<file path="src/rtl/hub75_pkg.sv">
// hub75_pkg: panel-link polarity constants and width helpers shared by the HUB75 driver and receiver.
package hub75_pkg;
  localparam logic HUB_EN_ON = 1'b0;
  localparam logic HUB_LATCH_EN = 1'b1;
  function automatic int row_elem(input int col_addr_bits);
    return 1 << col_addr_bits;
  endfunction
endpackage

</file>
<file path="src/rtl/hub75_sync_edge.sv">
// hub75_sync_edge: 2-flop synchronizer with an aligning stage; the low RW bits also get a registered rise pulse.
module hub75_sync_edge #(
  parameter int W = 4,
  parameter int RW = 2
) (
  input  logic          clk,
  input  logic          rst,
  input  logic [W-1:0]  d,
  output logic [W-RW-1:0] q,
  output logic [RW-1:0] rise
);
  logic [W-1:0] s1_q, s2_q, s3_q;
  logic [RW-1:0] rise_q;
  // rise_q and q both reflect the same sample, so data lines up with its edge pulse
  always_ff @(posedge clk or posedge rst) begin
    if (rst) begin
      s1_q <= '0;
      s2_q <= '0;
      s3_q <= '0;
      rise_q <= '0;
    end else begin
      s1_q <= d;
      s2_q <= s1_q;
      s3_q <= s2_q;
      rise_q <= s2_q[RW-1:0] & ~s3_q[RW-1:0];
    end
  end
  assign q = s3_q[W-1:RW];
  assign rise = rise_q;
endmodule

</file>
<file path="src/rtl/hub75_rx.sv">
// hub75_rx: HUB75 receiver rebuilding latched bit-plane rows into records; HUB75_RX_ONTIME_EN adds the noe on-time counter.
module hub75_rx
  import hub75_pkg::*;
#(
  parameter int COL_ADDR_BITS = 6,
  parameter int ROW_ADDR_BITS = 4,
  parameter int COLOR_COUNT = 3,
  parameter int COLOR_BITS = 8
) (
  input  logic                                       clk,
  input  logic                                       rst,
  input  logic                                       hub_clk,
  input  logic                                       hub_lat,
  input  logic                                       hub_noe,
  input  logic [ROW_ADDR_BITS-1:0]                   hub_mux,
  input  logic [COLOR_COUNT-1:0]                     s_in,
  output logic                                       plane_valid,
  input  logic                                       plane_ready,
  output logic [COLOR_COUNT*row_elem(COL_ADDR_BITS)-1:0] plane_data,
  output logic [ROW_ADDR_BITS-1:0]                   plane_row,
  output logic [COLOR_BITS-1:0]                      plane_seq,
  output logic [15:0]                                plane_on_cycles,
  output logic                                       err_len,
  output logic                                       err_ovf
);
  localparam int RE = row_elem(COL_ADDR_BITS);
  localparam int DW = COLOR_COUNT * RE;
  localparam int CW = COL_ADDR_BITS + 1;
  localparam int SW = ROW_ADDR_BITS + 1 + COLOR_COUNT;
  logic [SW-1:0] sync;
  logic [1:0] rise;
  logic [ROW_ADDR_BITS-1:0] mux_s;
  logic noe_s, clk_rise, lat_rise, load;
  logic [COLOR_COUNT-1:0] din_s;
  logic [DW-1:0] sr_q, sr_d, data_q, data_d;
  logic [CW-1:0] cnt_q, cnt_d, cnt_sh;
  logic [ROW_ADDR_BITS-1:0] row_q, row_d;
  logic [COLOR_BITS-1:0] seq_q, seq_d;
  logic valid_q, valid_d, seen_q, seen_d, err_len_q, err_len_d, err_ovf_q, err_ovf_d;
  hub75_sync_edge #(.W(SW + 2), .RW(2)) u_sync (
    .clk  (clk),
    .rst  (rst),
    .d    ({hub_mux, hub_noe, s_in, hub_lat == HUB_LATCH_EN, hub_clk}),
    .q    (sync),
    .rise (rise)
  );
  assign {mux_s, noe_s, din_s} = sync;
  assign clk_rise = rise[0];
  assign lat_rise = rise[1];
  // shift happens before the latch looks at sr/cnt, so a coincident clk+lat captures post-shift state
  always_comb begin
    sr_d = sr_q;
    cnt_sh = cnt_q;
    if (clk_rise) begin
      for (int c = 0; c < COLOR_COUNT; c++) sr_d[c*RE +: RE] = {din_s[c], sr_q[c*RE+1 +: RE-1]};
      cnt_sh = (&cnt_q) ? cnt_q : cnt_q + 1'b1;
    end
    load = lat_rise && (!valid_q || plane_ready);
    cnt_d = lat_rise ? '0 : cnt_sh;
    err_len_d = err_len_q | (lat_rise && cnt_sh != CW'(RE));
    err_ovf_d = err_ovf_q | (lat_rise && !load);
    valid_d = load | (valid_q & ~plane_ready);
    data_d = load ? sr_d : data_q;
    row_d = load ? mux_s : row_q;
    seq_d = !load ? seq_q : (!seen_q || mux_s != row_q) ? '0 : seq_q + 1'b1;
    seen_d = seen_q | load;
  end
  always_ff @(posedge clk or posedge rst) begin
    if (rst) begin
      sr_q <= '0;
      cnt_q <= '0;
      data_q <= '0;
      row_q <= '0;
      seq_q <= '0;
      valid_q <= 1'b0;
      seen_q <= 1'b0;
      err_len_q <= 1'b0;
      err_ovf_q <= 1'b0;
    end else begin
      sr_q <= sr_d;
      cnt_q <= cnt_d;
      data_q <= data_d;
      row_q <= row_d;
      seq_q <= seq_d;
      valid_q <= valid_d;
      seen_q <= seen_d;
      err_len_q <= err_len_d;
      err_ovf_q <= err_ovf_d;
    end
  end
`ifdef HUB75_RX_ONTIME_EN
  logic [15:0] on_cnt_q, on_cnt_d, on_q, on_d;
  always_comb begin
    on_cnt_d = lat_rise ? '0 : (noe_s == HUB_EN_ON && !(&on_cnt_q)) ? on_cnt_q + 1'b1 : on_cnt_q;
    on_d = load ? on_cnt_q : on_q;
  end
  always_ff @(posedge clk or posedge rst) begin
    if (rst) begin
      on_cnt_q <= '0;
      on_q <= '0;
    end else begin
      on_cnt_q <= on_cnt_d;
      on_q <= on_d;
    end
  end
  assign plane_on_cycles = on_q;
`else
  assign plane_on_cycles = '0;
`endif
  assign plane_valid = valid_q;
  assign plane_data = data_q;
  assign plane_row = row_q;
  assign plane_seq = seq_q;
  assign err_len = err_len_q;
  assign err_ovf = err_ovf_q;
endmodule

</file>
<file path="config.mk">
export PLATFORM = asap7
export DESIGN_NAME = hub75_rx
export DESIGN_NICKNAME = d
export VERILOG_FILES = /design/src/rtl/hub75_pkg.sv /design/src/rtl/hub75_sync_edge.sv /design/src/rtl/hub75_rx.sv
export SDC_FILE = /design/constraint.sdc
export NUM_CORES = 1
export LEC_CHECK = 0
export ABC_AREA = 0
export BUFFER_PORTS_ARGS = -buffer_cell BUFx2_ASAP7_75t_R
export CORE_MARGIN = 1
export CORE_UTILIZATION = 50
export CORNER = BC
export CTS_CLUSTER_DIAMETER = 40
export DETAILED_ROUTE_END_ITERATION = 16
export GPL_TIMING_DRIVEN = 0
export PLACE_DENSITY_LB_ADDON = 0.05
export SKIP_CTS_REPAIR_TIMING = 1
export SLEW_MARGIN = 15
export SYNTH_ARGS = -nofsm -noshare
export SYNTH_HDL_FRONTEND = slang
export SYNTH_HIERARCHICAL = 1
export SYNTH_MINIMUM_KEEP_SIZE = 0
export SYNTH_SLANG_ARGS = --single-unit
</file>
<file path="constraint.sdc">
# times in ps, capacitances in fF
create_clock -name clk -period 1150 [get_ports clk]
set_input_delay 115 -clock clk [delete_from_list [all_inputs] [get_ports clk]]
set_output_delay 115 -clock clk [all_outputs]
set_load 1 [all_outputs]
</file>
# Word-level counts from Yosys, hierarchy flattened
# Index checks and enable logic that the tools add are counted.
[totals]
register_bits = 439
input_bits = 13
output_inout_bits = 223
elab_cells = 39
[op_classes]
addsub = 2
n_eq_ne = 2
muxes = 5
bitwise_logic = 8
n_reduce_logical = 9
[ops]
columns = ["operator", "n"]
rows = [
  ["$mux W192", 1],
  ["$mux W7", 3],
  ["$add A8 B1 Y8 const B", 1],
  ["$mux W8", 1],
  ["$add A7 B1 Y7 const B", 1],
  ["$ne A7 B7 Y1 const B", 1],
  ["$reduce_and A7 Y1", 1],
  ["$ne A4 B4 Y1", 1],
  ["$or A1 B1 Y1", 4],
  ["$logic_and A1 B1 Y1", 3],
  ["$logic_not A1 Y1", 3],
  ["$and A2 B2 Y2", 1],
  ["$logic_or A1 B1 Y1", 2],
  ["$not A2 Y2", 1],
  ["$and A1 B1 Y1", 1],
  ["$not A1 Y1", 1],
]

# Logic depth before layout (Yosys ltp)
# Gate-level depths: netlist of run 1.
[logic_depth]
word_depth = 6
mapped_depth = 7
ltp_nobuf = 5

# Modules after synthesis
# Netlist of run 1, hierarchy kept.
[modules_own_cells]
columns = ["module", "n_inst", "cells_each", "area_each_um2", "seq_area_each_um2"]
rows = [
  ["hub75_rx", 1, 1573, 252.671, 154.286],
  ["hub75_sync_edge", 1, 74, 14.493, 12.131],
]

# Least setup slack after synthesis of run 1
# OpenSTA, ideal clock, no wires.
[synth_path]
path_kind = "in2reg"
startpoint = "in plane_ready"
endpoint = "reg seq_q[6], in the netlist plane_seq[6]"
setup_ps = 14.7
t_arrival_ps = 209.4
required_time_ps = 1135.3
setup_slack_ps = 925.9
cell_stages = 4
path_buffers = 0
path_cell_list = "OAI21x1 > OR5x1 > XNOR2x2 > AND2x2"
[synth_between]
elab_chain_len = 2
[synth_lines]
columns = ["element", "line", "text"]
rows = [
  ["start, declared", "hub75_rx.sv:18", "input logic plane_ready,"],
  ["$logic_or A1 B1 Y1", "hub75_rx.sv:58", "load = lat_rise && (!valid_q || plane_ready);"],
  ["$logic_and A1 B1 Y1", "hub75_rx.sv:58", ""],
  ["end signal, assigned", "hub75_rx.sv:84", "seq_q <= seq_d;"],
  ["end, declared", "hub75_rx.sv:38", "logic [COLOR_BITS-1:0] seq_q, seq_d;"],
]
# Every way passes these cells.
# A chain may end at the register's enable or synchronous reset.

# Worst setup path after layout of run 1
[layout_path]
startpoint = "reg valid_q, in the netlist plane_valid"
endpoint = "out plane_valid"
[layout_lines]
columns = ["element", "line", "text"]
rows = [
  ["start, declared", "hub75_rx.sv:39", "logic valid_q, valid_d, seen_q, seen_d, err_len_q, err_len_d, err_ovf_q, err_ovf_d;"],
  ["start signal, assigned", "hub75_rx.sv:85", "valid_q <= valid_d;"],
  ["end, declared", "hub75_rx.sv:17", "output logic plane_valid,"],
]
# No word-level cell between the ends.

==> results_dict.tcl, run 1 <==
set metrics [dict create \
    worst_slew_margin_rel_pct 44.88 \
    num_ports 236 \
    worst_ir_drop_vdd_mv 1.584 \
    final_setup_violations 0 \
    outcome "completed" \
    final_net_count 2353 \
    antenna_cell_count 0 \
    detail_route.iter0.violations 356 \
    die_w_um 25.06 \
    proportion_of_layout_cells_with_a_drive_suffix_above_1_pct 33.77 \
    routedLengthm2_um 1835 \
    worstMarginPinSlew_ps 176.4 \
    worstPathArrival_ps 153 \
    worstSetupStartpointType "flip-flop" \
    io_buffers 218 \
    detailroute.wirelength.m4_um 461 \
    leakage_nw 153.6 \
    wire_per_inst_um 1.876 \
    initial_util_pct 50.35 \
    numCtsBuffers 23 \
    dpl_cell_area_um2 308.9 \
    timing.setup.critical_path_class "reg2out" \
    routed-via-count 16050 \
    hold_start "u_sync/s2_q[4]" \
    number_of_remaining_drc_errors 0 \
    grt_setup_unrepaired "false" \
    netlist_area_um2 265.8 \
    drt-pass1-iter-count 4 \
    vias_per_cell 6.360 \
    cts_root_buffer "BUFx8" \
    m3_length_um 2298 \
    mean_instance_size_in_the_synthesized_netlist_um2 0.1621 \
    number_of_global_route_vias_before_repair 14940 \
    cellPowerDensity_nw_per_um2 4909 \
    yosys_warnings 33 \
    grt_usage_pct 9.180 \
    wirelength_um 4734 \
    floorplan.die_area_um2 627.9 \
    worstSkewPairLatency_ps 72 \
    timing.setup.tns_ps 0 \
    cp_data_required_time_ps 1035 \
    place.detailed.instances 2485 \
    finalNonFillerCells 2524 \
    pin_count_of_the_biggest_net_entering_global_routing 54 \
    max-clock-path-buffers 3 \
    layout.cells.most_common_list "DFFASRHQNx1 (436), TIEHIx1 (436), AND2x2 (383), BUFx2 (310), INVx1 (240)" \
    maxCapViolCount 0 \
    routabilityCongestion 0.5485 \
    endpoint_kind "primary output" \
    flow.area_growth_from_synthesis_pct 19.82 \
    period_share_pct 23.27 \
    critical_path.max_fanout 3 \
    hold_viol_final 0 \
    chipHeight_um 25.06 \
    cts.sink_count 436 \
    rows 85 \
    achievable-frequency_mhz 3736 \
    period_needed_ps 267.7 \
    worstReg2RegStart "plane_valid" \
    syn_inst 1640 \
    cts.htree.levels 1 \
    maxSlewViolCount 0 \
    tritoncts "built" \
    fin_skew_ps 7.456 \
    globalRoute.totalOverflow 0 \
    hold_class "reg2reg" \
    core_region_area_um2 527.9 \
    worst_setup_path_startpoint "plane_valid" \
    finalHoldWorstSlack_ps 25.53 \
    drt.antenna.violating_nets 0 \
    uppermost_layer_routed "M5" \
    place_hpwl_um 3487 \
    clkSlewWorstSetupHoldPaths_ps 14 \
    finish.instance_area_um2 318.5 \
    grt_pass1_wl_um 7586 \
]
worst paths after layout:
kind / depth (start not counted) / slack (ps) / to
min in group asynchronous: 2 / 65 / plane_data[155]
max in group asynchronous: 5 / 934 / plane_data[85]
hold reg to reg: 1 / 26 / u_sync/s3_q[4]
setup reg to reg: 5 / 939 / plane_data[90]
setup / recovery: 2 / 882 / plane_valid
hold / removal: 1 / 26 / u_sync/s3_q[4]
flip-flops by register name, summed over array words and instances, names as in the netlist:
name and count:
plane_data 192, plane_seq 8, seen_q 1, u_sync/s2_q 9
err_ovf 1, plane_row 4, sr_q 192, plane_valid 1
u_sync/s3_q 9, u_sync/s1_q 9, err_len 1, u_sync/rise 2
cnt_q 7
worst max-delay path, stage by stage (launching register included):
cell,delay (ps)
DFFASRHQNx1,51
INVx1,13
BUFx2,16
through the flow:
step	worst slack, ps	total power, mW	utilization (%)
after floorplan	253.7	1.064	-
final	882.3	1.563	60.33
after CTS	880.1	1.575	60.33
after global routing	874.5	1.615	60.33
after global placement	25.12	1.180	58.02
after detailed placement	871.9	1.159	58.51
report_power, final:
group	total, mW	switching, mW	internal [mW]
registers	0.742	0.0629	0.679
logic	0.401	0.194	0.207
clock network	0.420	0.195	0.225
metal layers:
metal / up-vias / GRT usage [%]
M2: 9100 / 22.46
M7: - / 0
M6: 0 / 0
M4: 162 / 2.634
M1: 5968 / -
M5: 0 / 1.753
M3: 822 / 18.48
cell type report:
type,count,area (um^2)
Tie cell,452,19.77
Fill cell,2772,209.4
Buffer,111,8.384
Clock buffer,33,8.996
Multi-Input combinational cell,847,81.31
Sequential cell,436,165.3
Tap cell,170,4.957
Inverter,243,10.75
Clock inverter,6,0.5978
Timing Repair Buffer,226,18.46
(Power assumes the default switching activity.)
==> inputs of run 2 (changes only) <==
Clock period 1150 ps to 250 ps, I/O delays scaled along.
==> run 2 against run 1 <==
Effect of this change: utilization rose by 0.24 points; clock skew fell by 1.2 ps; via count rose by 0.60%; register-to-register slack got worse by 900 ps; highest routed layer unchanged; total power rose to 4.5 times the previous value; clock power rose to 4.3 times the previous value; first-iteration DRC count fell by 1.1%; largest power group unchanged; clock-buffer cell count rose by 1; combinational power rose to 4.6 times the previous value.
==> results_dict.tcl, run 2 (synthesized netlist as in run 1, its figures left out) <==
set metrics [dict create \
    maxSlewViolCount 0 \
    wire_per_inst_um 1.853 \
    global_route.peak_usage_layer "M2" \
    routabilityCongestion 0.5521 \
    pin_count_of_the_biggest_net_entering_global_routing 148 \
    numCtsBuffers 23 \
    gr-usage-m4_pct 2.753 \
    number_of_remaining_drc_errors 0 \
    vias_per_cell 6.286 \
    layout.cells.most_common_list "DFFASRHQNx1 (436), TIEHIx1 (436), AND2x2 (383), BUFx2 (365), INVx1 (240)" \
    io_buffers 218 \
    portion_of_total_power_attributed_to_the_clock_network_pct 25.6 \
    p_seq_share_pct 48.3 \
    period_share_pct 82.82 \
    worst_slew_margin_rel_pct 4.433 \
    flow.area_growth_from_synthesis_pct 20.29 \
    worst_ir_drop_vdd_mv 7.331 \
    timing.reg2reg.setup_slack_ps 43 \
    outcome "completed" \
    maxCapViolCount 0 \
    grt_setup_unrepaired "false" \
    critical_path.max_fanout 10 \
    rows 85 \
    worstSkewPairLatency_ps 70 \
    chipHeight_um 25.06 \
    routed-via-count 16150 \
    core_region_area_um2 527.9 \
    final_setup_violations 0 \
    timing.setup.tns_ps 0 \
    drt-pass1-iter-count 4 \
    switching_share_pct 29.16 \
    final_net_count 2397 \
    wirelength_um 4760 \
    grt_usage_pct 9.223 \
    worst_path_largest_cell_delay_ps 51 \
    total_switching_power_mw 2.066 \
    crit-reg2reg-capture "plane_data[101]" \
    globalRoute.totalOverflow 0 \
    cts_root_buffer "BUFx8" \
    gr-usage-m3_pct 18.20 \
    place_hpwl_um 3410 \
    internal_power_mw 5.017 \
    timing.setup.critical_path_class "reg2reg" \
    path_cells "OAI21x1 > BUFx2 > BUFx2 > AND2x2 > AO21x1" \
    achievable-frequency_mhz 4830 \
    hold_class "in2async" \
    cts.htree.levels 1 \
    floorplan.die_area_um2 627.9 \
    fin_skew_ps 6.226 \
    number_of_global_route_vias_before_repair 14880 \
    tritoncts "built" \
    worstPathArrival_ps 262 \
    p_comb_share_pct 26.1 \
    antenna_cell_count 0 \
    hold_viol_final 0 \
    proportion_of_layout_cells_with_a_drive_suffix_above_1_pct 35.01 \
    worstMarginPinSlew_ps 305.8 \
    die_w_um 25.06 \
    worstSetupStartpointType "flip-flop" \
    fill_cells 2792 \
    global_route_track_usage_on_m2_pct 22.84 \
    leakage_nw 153.2 \
    finalHoldWorstSlack_ps 1.102 \
    timing.critical_path.mode_cell "BUFx2" \
    totalPowerFinal_mw 7.083 \
    period_needed_ps 207.0 \
    place.detailed.instances 2479 \
    max-clock-path-buffers 3 \
    worstRegToRegCells 5 \
    initial_util_pct 50.35 \
    finalNonFillerCells 2569 \
    detail_route.iter0.violations 352 \
    crit_path_top_delay_cell "DFFASRHQNx1" \
    cellPowerDensity_nw_per_um2 22150 \
    cts.sink_count 436 \
    clkSlewWorstSetupHoldPaths_ps 13 \
    worstReg2RegStart "plane_valid" \
    num_ports 236 \
    cp_data_required_time_ps 305 \
    grt_pass1_wl_um 7648 \
    endpoint_kind "flip-flop" \
    drt.antenna.violating_nets 0 \
]
-- run 2: cell types whose count changed in the layout (fill, tap and decap cells not counted) --
cell | before | now
BUFx12 | 7 | 1
BUFx16f | 28 | 20
BUFx2 | 310 | 365
BUFx24 | 0 | 2
BUFx8 | 5 | 7
INVx11 | 0 | 1
INVx13 | 1 | 0
INVx3 | 5 | 4
INVx5 | 0 | 1
-- run 2: power groups by stage --
stage          combinational, mW  clock [mW]  sequential (mW)
2_1_floorplan               1.35           0             3.47
3_3_place_gp                1.82           0             3.50
3_5_place_dp                1.84           0             3.48
4_1_cts                     1.85        1.84             3.42
5_1_grt                     1.96        1.91             3.45
6_report                    1.85        1.81             3.42
-- run 2: layout make-up --
class | count | area, um^2 | area share (%)
clock inverters | 6 | 0.4811 | 0.1505
clock buffers | 34 | 8.311 | 2.599
multi-input cells | 847 | 81.31 | 25.43
well taps | 170 | 4.957 | 1.550
inverters | 243 | 10.86 | 3.397
repair buffers | 270 | 20.41 | 6.383
plain buffers | 111 | 8.384 | 2.622
flip-flops and latches | 436 | 165.3 | 51.69
tie cells | 452 | 19.77 | 6.183
-- run 2: per-layer routing --
metal | wire length (um) | vias up
M7 | 0 | -
M6 | 0 | 0
M5 | 148 | 0
M4 | 456 | 156
M3 | 2319 | 807
M2 | 1835 | 9128
M1 | - | 6057
-- run 2: worst max path at each step --
| stage | slack [ps] | endpoint | startpoint | cells after the start |
|---|---|---|---|---|
| 2_1_floorplan | 35 | cnt_q[0] | rst | 1 |
| 3_3_place_gp | -72 | plane_data[83] | rst | 2 |
| 3_5_place_dp | 46 | plane_data[88] | plane_valid | 5 |
| 4_1_cts | 39 | plane_data[67] | plane_valid | 5 |
| 5_1_grt | 34 | plane_data[67] | u_sync/rise[1] | 7 |
| 6_report | 43 | plane_data[101] | plane_valid | 5 |
-- run 2: worst max-delay path: cells and delay by family, from the launching register on --
family | cells | cell delay [ps]
buffers and inverters | 2 | 69
DFF | 1 | 51
AOI/OAI and AO/OA | 2 | 47
and+or+nand+nor | 1 | 19
-- run 2: stage by stage --
stage	setup slack, ps	area (um^2)	util [%]
2_1_floorplan	34.95	285.5	-
5_1_grt	33.63	319.8	60.57
3_5_place_dp	45.50	307.3	58.21
6_report	42.96	319.8	60.57
4_1_cts	39.11	316.1	59.88
3_3_place_gp	-71.59	306.4	58.03
==> inputs of run 3 (changes only) <==
Clock period 250 ps to 205 ps, I/O delays scaled along.
==> run 3 against run 2 <==
Effect of this change: design area up 0.54%; combinational power up 23%; first-iteration DRC count increased by 38%; the flow now finishes with violations (negative hold slack); wire length is essentially flat; utilization rose by 0.33 points; final cell count increased by 0.27%; critical path type unchanged; die area stayed put; largest cell class unchanged; sequential power grew 22%.
==> results_dict.tcl, run 3 (synthesized netlist as in run 1, its figures left out) <==
set metrics [dict create \
    maxSlewViolCount 0 \
    globalRoute.totalOverflow 0 \
    final_net_count 2403 \
    rows 85 \
    place_hpwl_um 3413 \
    drt-pass1-iter-count 3 \
    worstSkewPairLatency_ps 74 \
    hold_class "in2async" \
    worst_path_largest_cell_delay_ps 52 \
    place.detailed.instances 2480 \
    finalHoldWorstSlack_ps -0.6853 \
    worstRegToRegCells 5 \
    numCtsBuffers 23 \
    grt_setup_unrepaired "false" \
    endpoint_kind "flip-flop" \
    finalNonFillerCells 2576 \
    routabilityCongestion 0.5486 \
    crit_path_top_delay_cell "DFFASRHQNx1" \
    hold_viol_final 1 \
    chipHeight_um 25.06 \
    detail_route.iter0.violations 484 \
    cts.sink_count 436 \
    vias_per_cell 6.243 \
    die_w_um 25.06 \
    maxCapViolCount 0 \
    layout.cells.most_common_list "DFFASRHQNx1 (436), TIEHIx1 (436), AND2x2 (383), BUFx2 (362), INVx1 (240)" \
    timing.setup.critical_path_class "reg2reg" \
    path_cells "OAI21x1 > BUFx3 > BUFx2 > AND2x2 > AO21x1" \
    achievable-frequency_mhz 5104 \
    wire_per_inst_um 1.849 \
    routed-via-count 16080 \
    worstMarginPinSlew_ps 282.3 \
    cp_data_required_time_ps 260 \
    cts.htree.levels 1 \
    initial_util_pct 50.35 \
    io_buffers 218 \
    crit-reg2reg-capture "plane_data[92]" \
    period_share_pct 95.58 \
    fin_ws_ps 9.057 \
    antenna_cell_count 0 \
    tritoncts "built" \
    outcome "finished, violations left" \
    number_of_remaining_drc_errors 0 \
    timing.setup.tns_ps 0 \
    pin_count_of_the_biggest_net_entering_global_routing 132 \
    floorplan.die_area_um2 627.9 \
    number_of_global_route_vias_before_repair 14850 \
    worstPathArrival_ps 251 \
    drt.antenna.violating_nets 0 \
    cellPowerDensity_nw_per_um2 27170 \
    critical_path.max_fanout 10 \
    wirelength_um 4763 \
    post-place-ws_ps 1.272 \
    violations "negative hold slack" \
    proportion_of_layout_cells_with_a_drive_suffix_above_1_pct 35.25 \
    flow.area_growth_from_synthesis_pct 20.95 \
    grt_pass1_wl_um 7569 \
    worstSetupStartpointType "flip-flop" \
    num_ports 236 \
    worstReg2RegStart "plane_valid" \
    timing.reg2reg.setup_slack_ps 9 \
    worst_ir_drop_vdd_mv 8.331 \
    worst_slew_margin_rel_pct 11.78 \
    cts_root_buffer "BUFx8" \
    totalPowerFinal_mw 8.735 \
    leakage_nw 154.8 \
    max-clock-path-buffers 3 \
    grt_usage_pct 9.122 \
    final_setup_violations 0 \
    fin_skew_ps 8.936 \
    period_needed_ps 195.9 \
    clkSlewWorstSetupHoldPaths_ps 15 \
    core_region_area_um2 527.9 \
]
run 3: cell types whose count changed in the layout (fill, tap and decap cells not counted), moves of 2 or more:
cell	delta
BUFx2	-3
BUFx16f	+2
INVx5	+2
BUFx3	+3
INVx3	-2
INVx4	+2
run 3: layer usage:
layer	routed length (um)	GRT usage, %	share of wire, %
M2	1848	22.50	39
M3	2333	18.23	49
M4	441	2.585	9.3
M5	140	1.766	2.9
M6	0	0	0
M7	0	0	0
run 3: report_power, final:
part	internal (mW)	switching [mW]
logic	1.17	1.09
clock network	1.18	1.12
registers	3.81	0.352
run 3: layout make-up:
type / instances / area, um^2
multi-input combinational: 847 / 81.37
inverter: 243 / 10.86
buffer: 111 / 8.398
tap: 170 / 4.957
clock inverter: 9 / 1.064
tie: 452 / 19.77
sequential: 436 / 165.3
timing repair buffer: 276 / 21.37
clock buffer: 32 / 8.427
fill: 2787 / 206.4
run 3: critical path, delay by kind of cell (launching register included):
kind,cells,cell delay (ps)
AND/OR/NAND/NOR,1,19
flip-flops,1,52
AO/OA/AOI/OAI,2,43
buffers and inverters,2,60
run 3: worst max-delay path by stage:
stage,startpoint,end,slack [ps],cells after the start
after floorplan,cnt_q[2],err_len,27,4
after global routing,u_sync/rise[1],plane_data[67],0.9,7
after detailed placement,u_sync/rise[1],plane_data[78],1,7
after global placement,rst,plane_data[78],-58,2
after CTS,plane_valid,plane_data[67],-8,5
final,plane_valid,plane_data[92],9,5
run 3: per-stage QoR:
stage	hold slack (ps)	util, %	instance area, um^2
floorplan	10.53	-	285.5
global route	0.2680	60.90	321.5
CTS	-56.93	60.05	317.0
finish	-0.6853	60.90	321.5
detailed placement	22.65	58.25	307.5
global placement	22.90	58.03	306.4
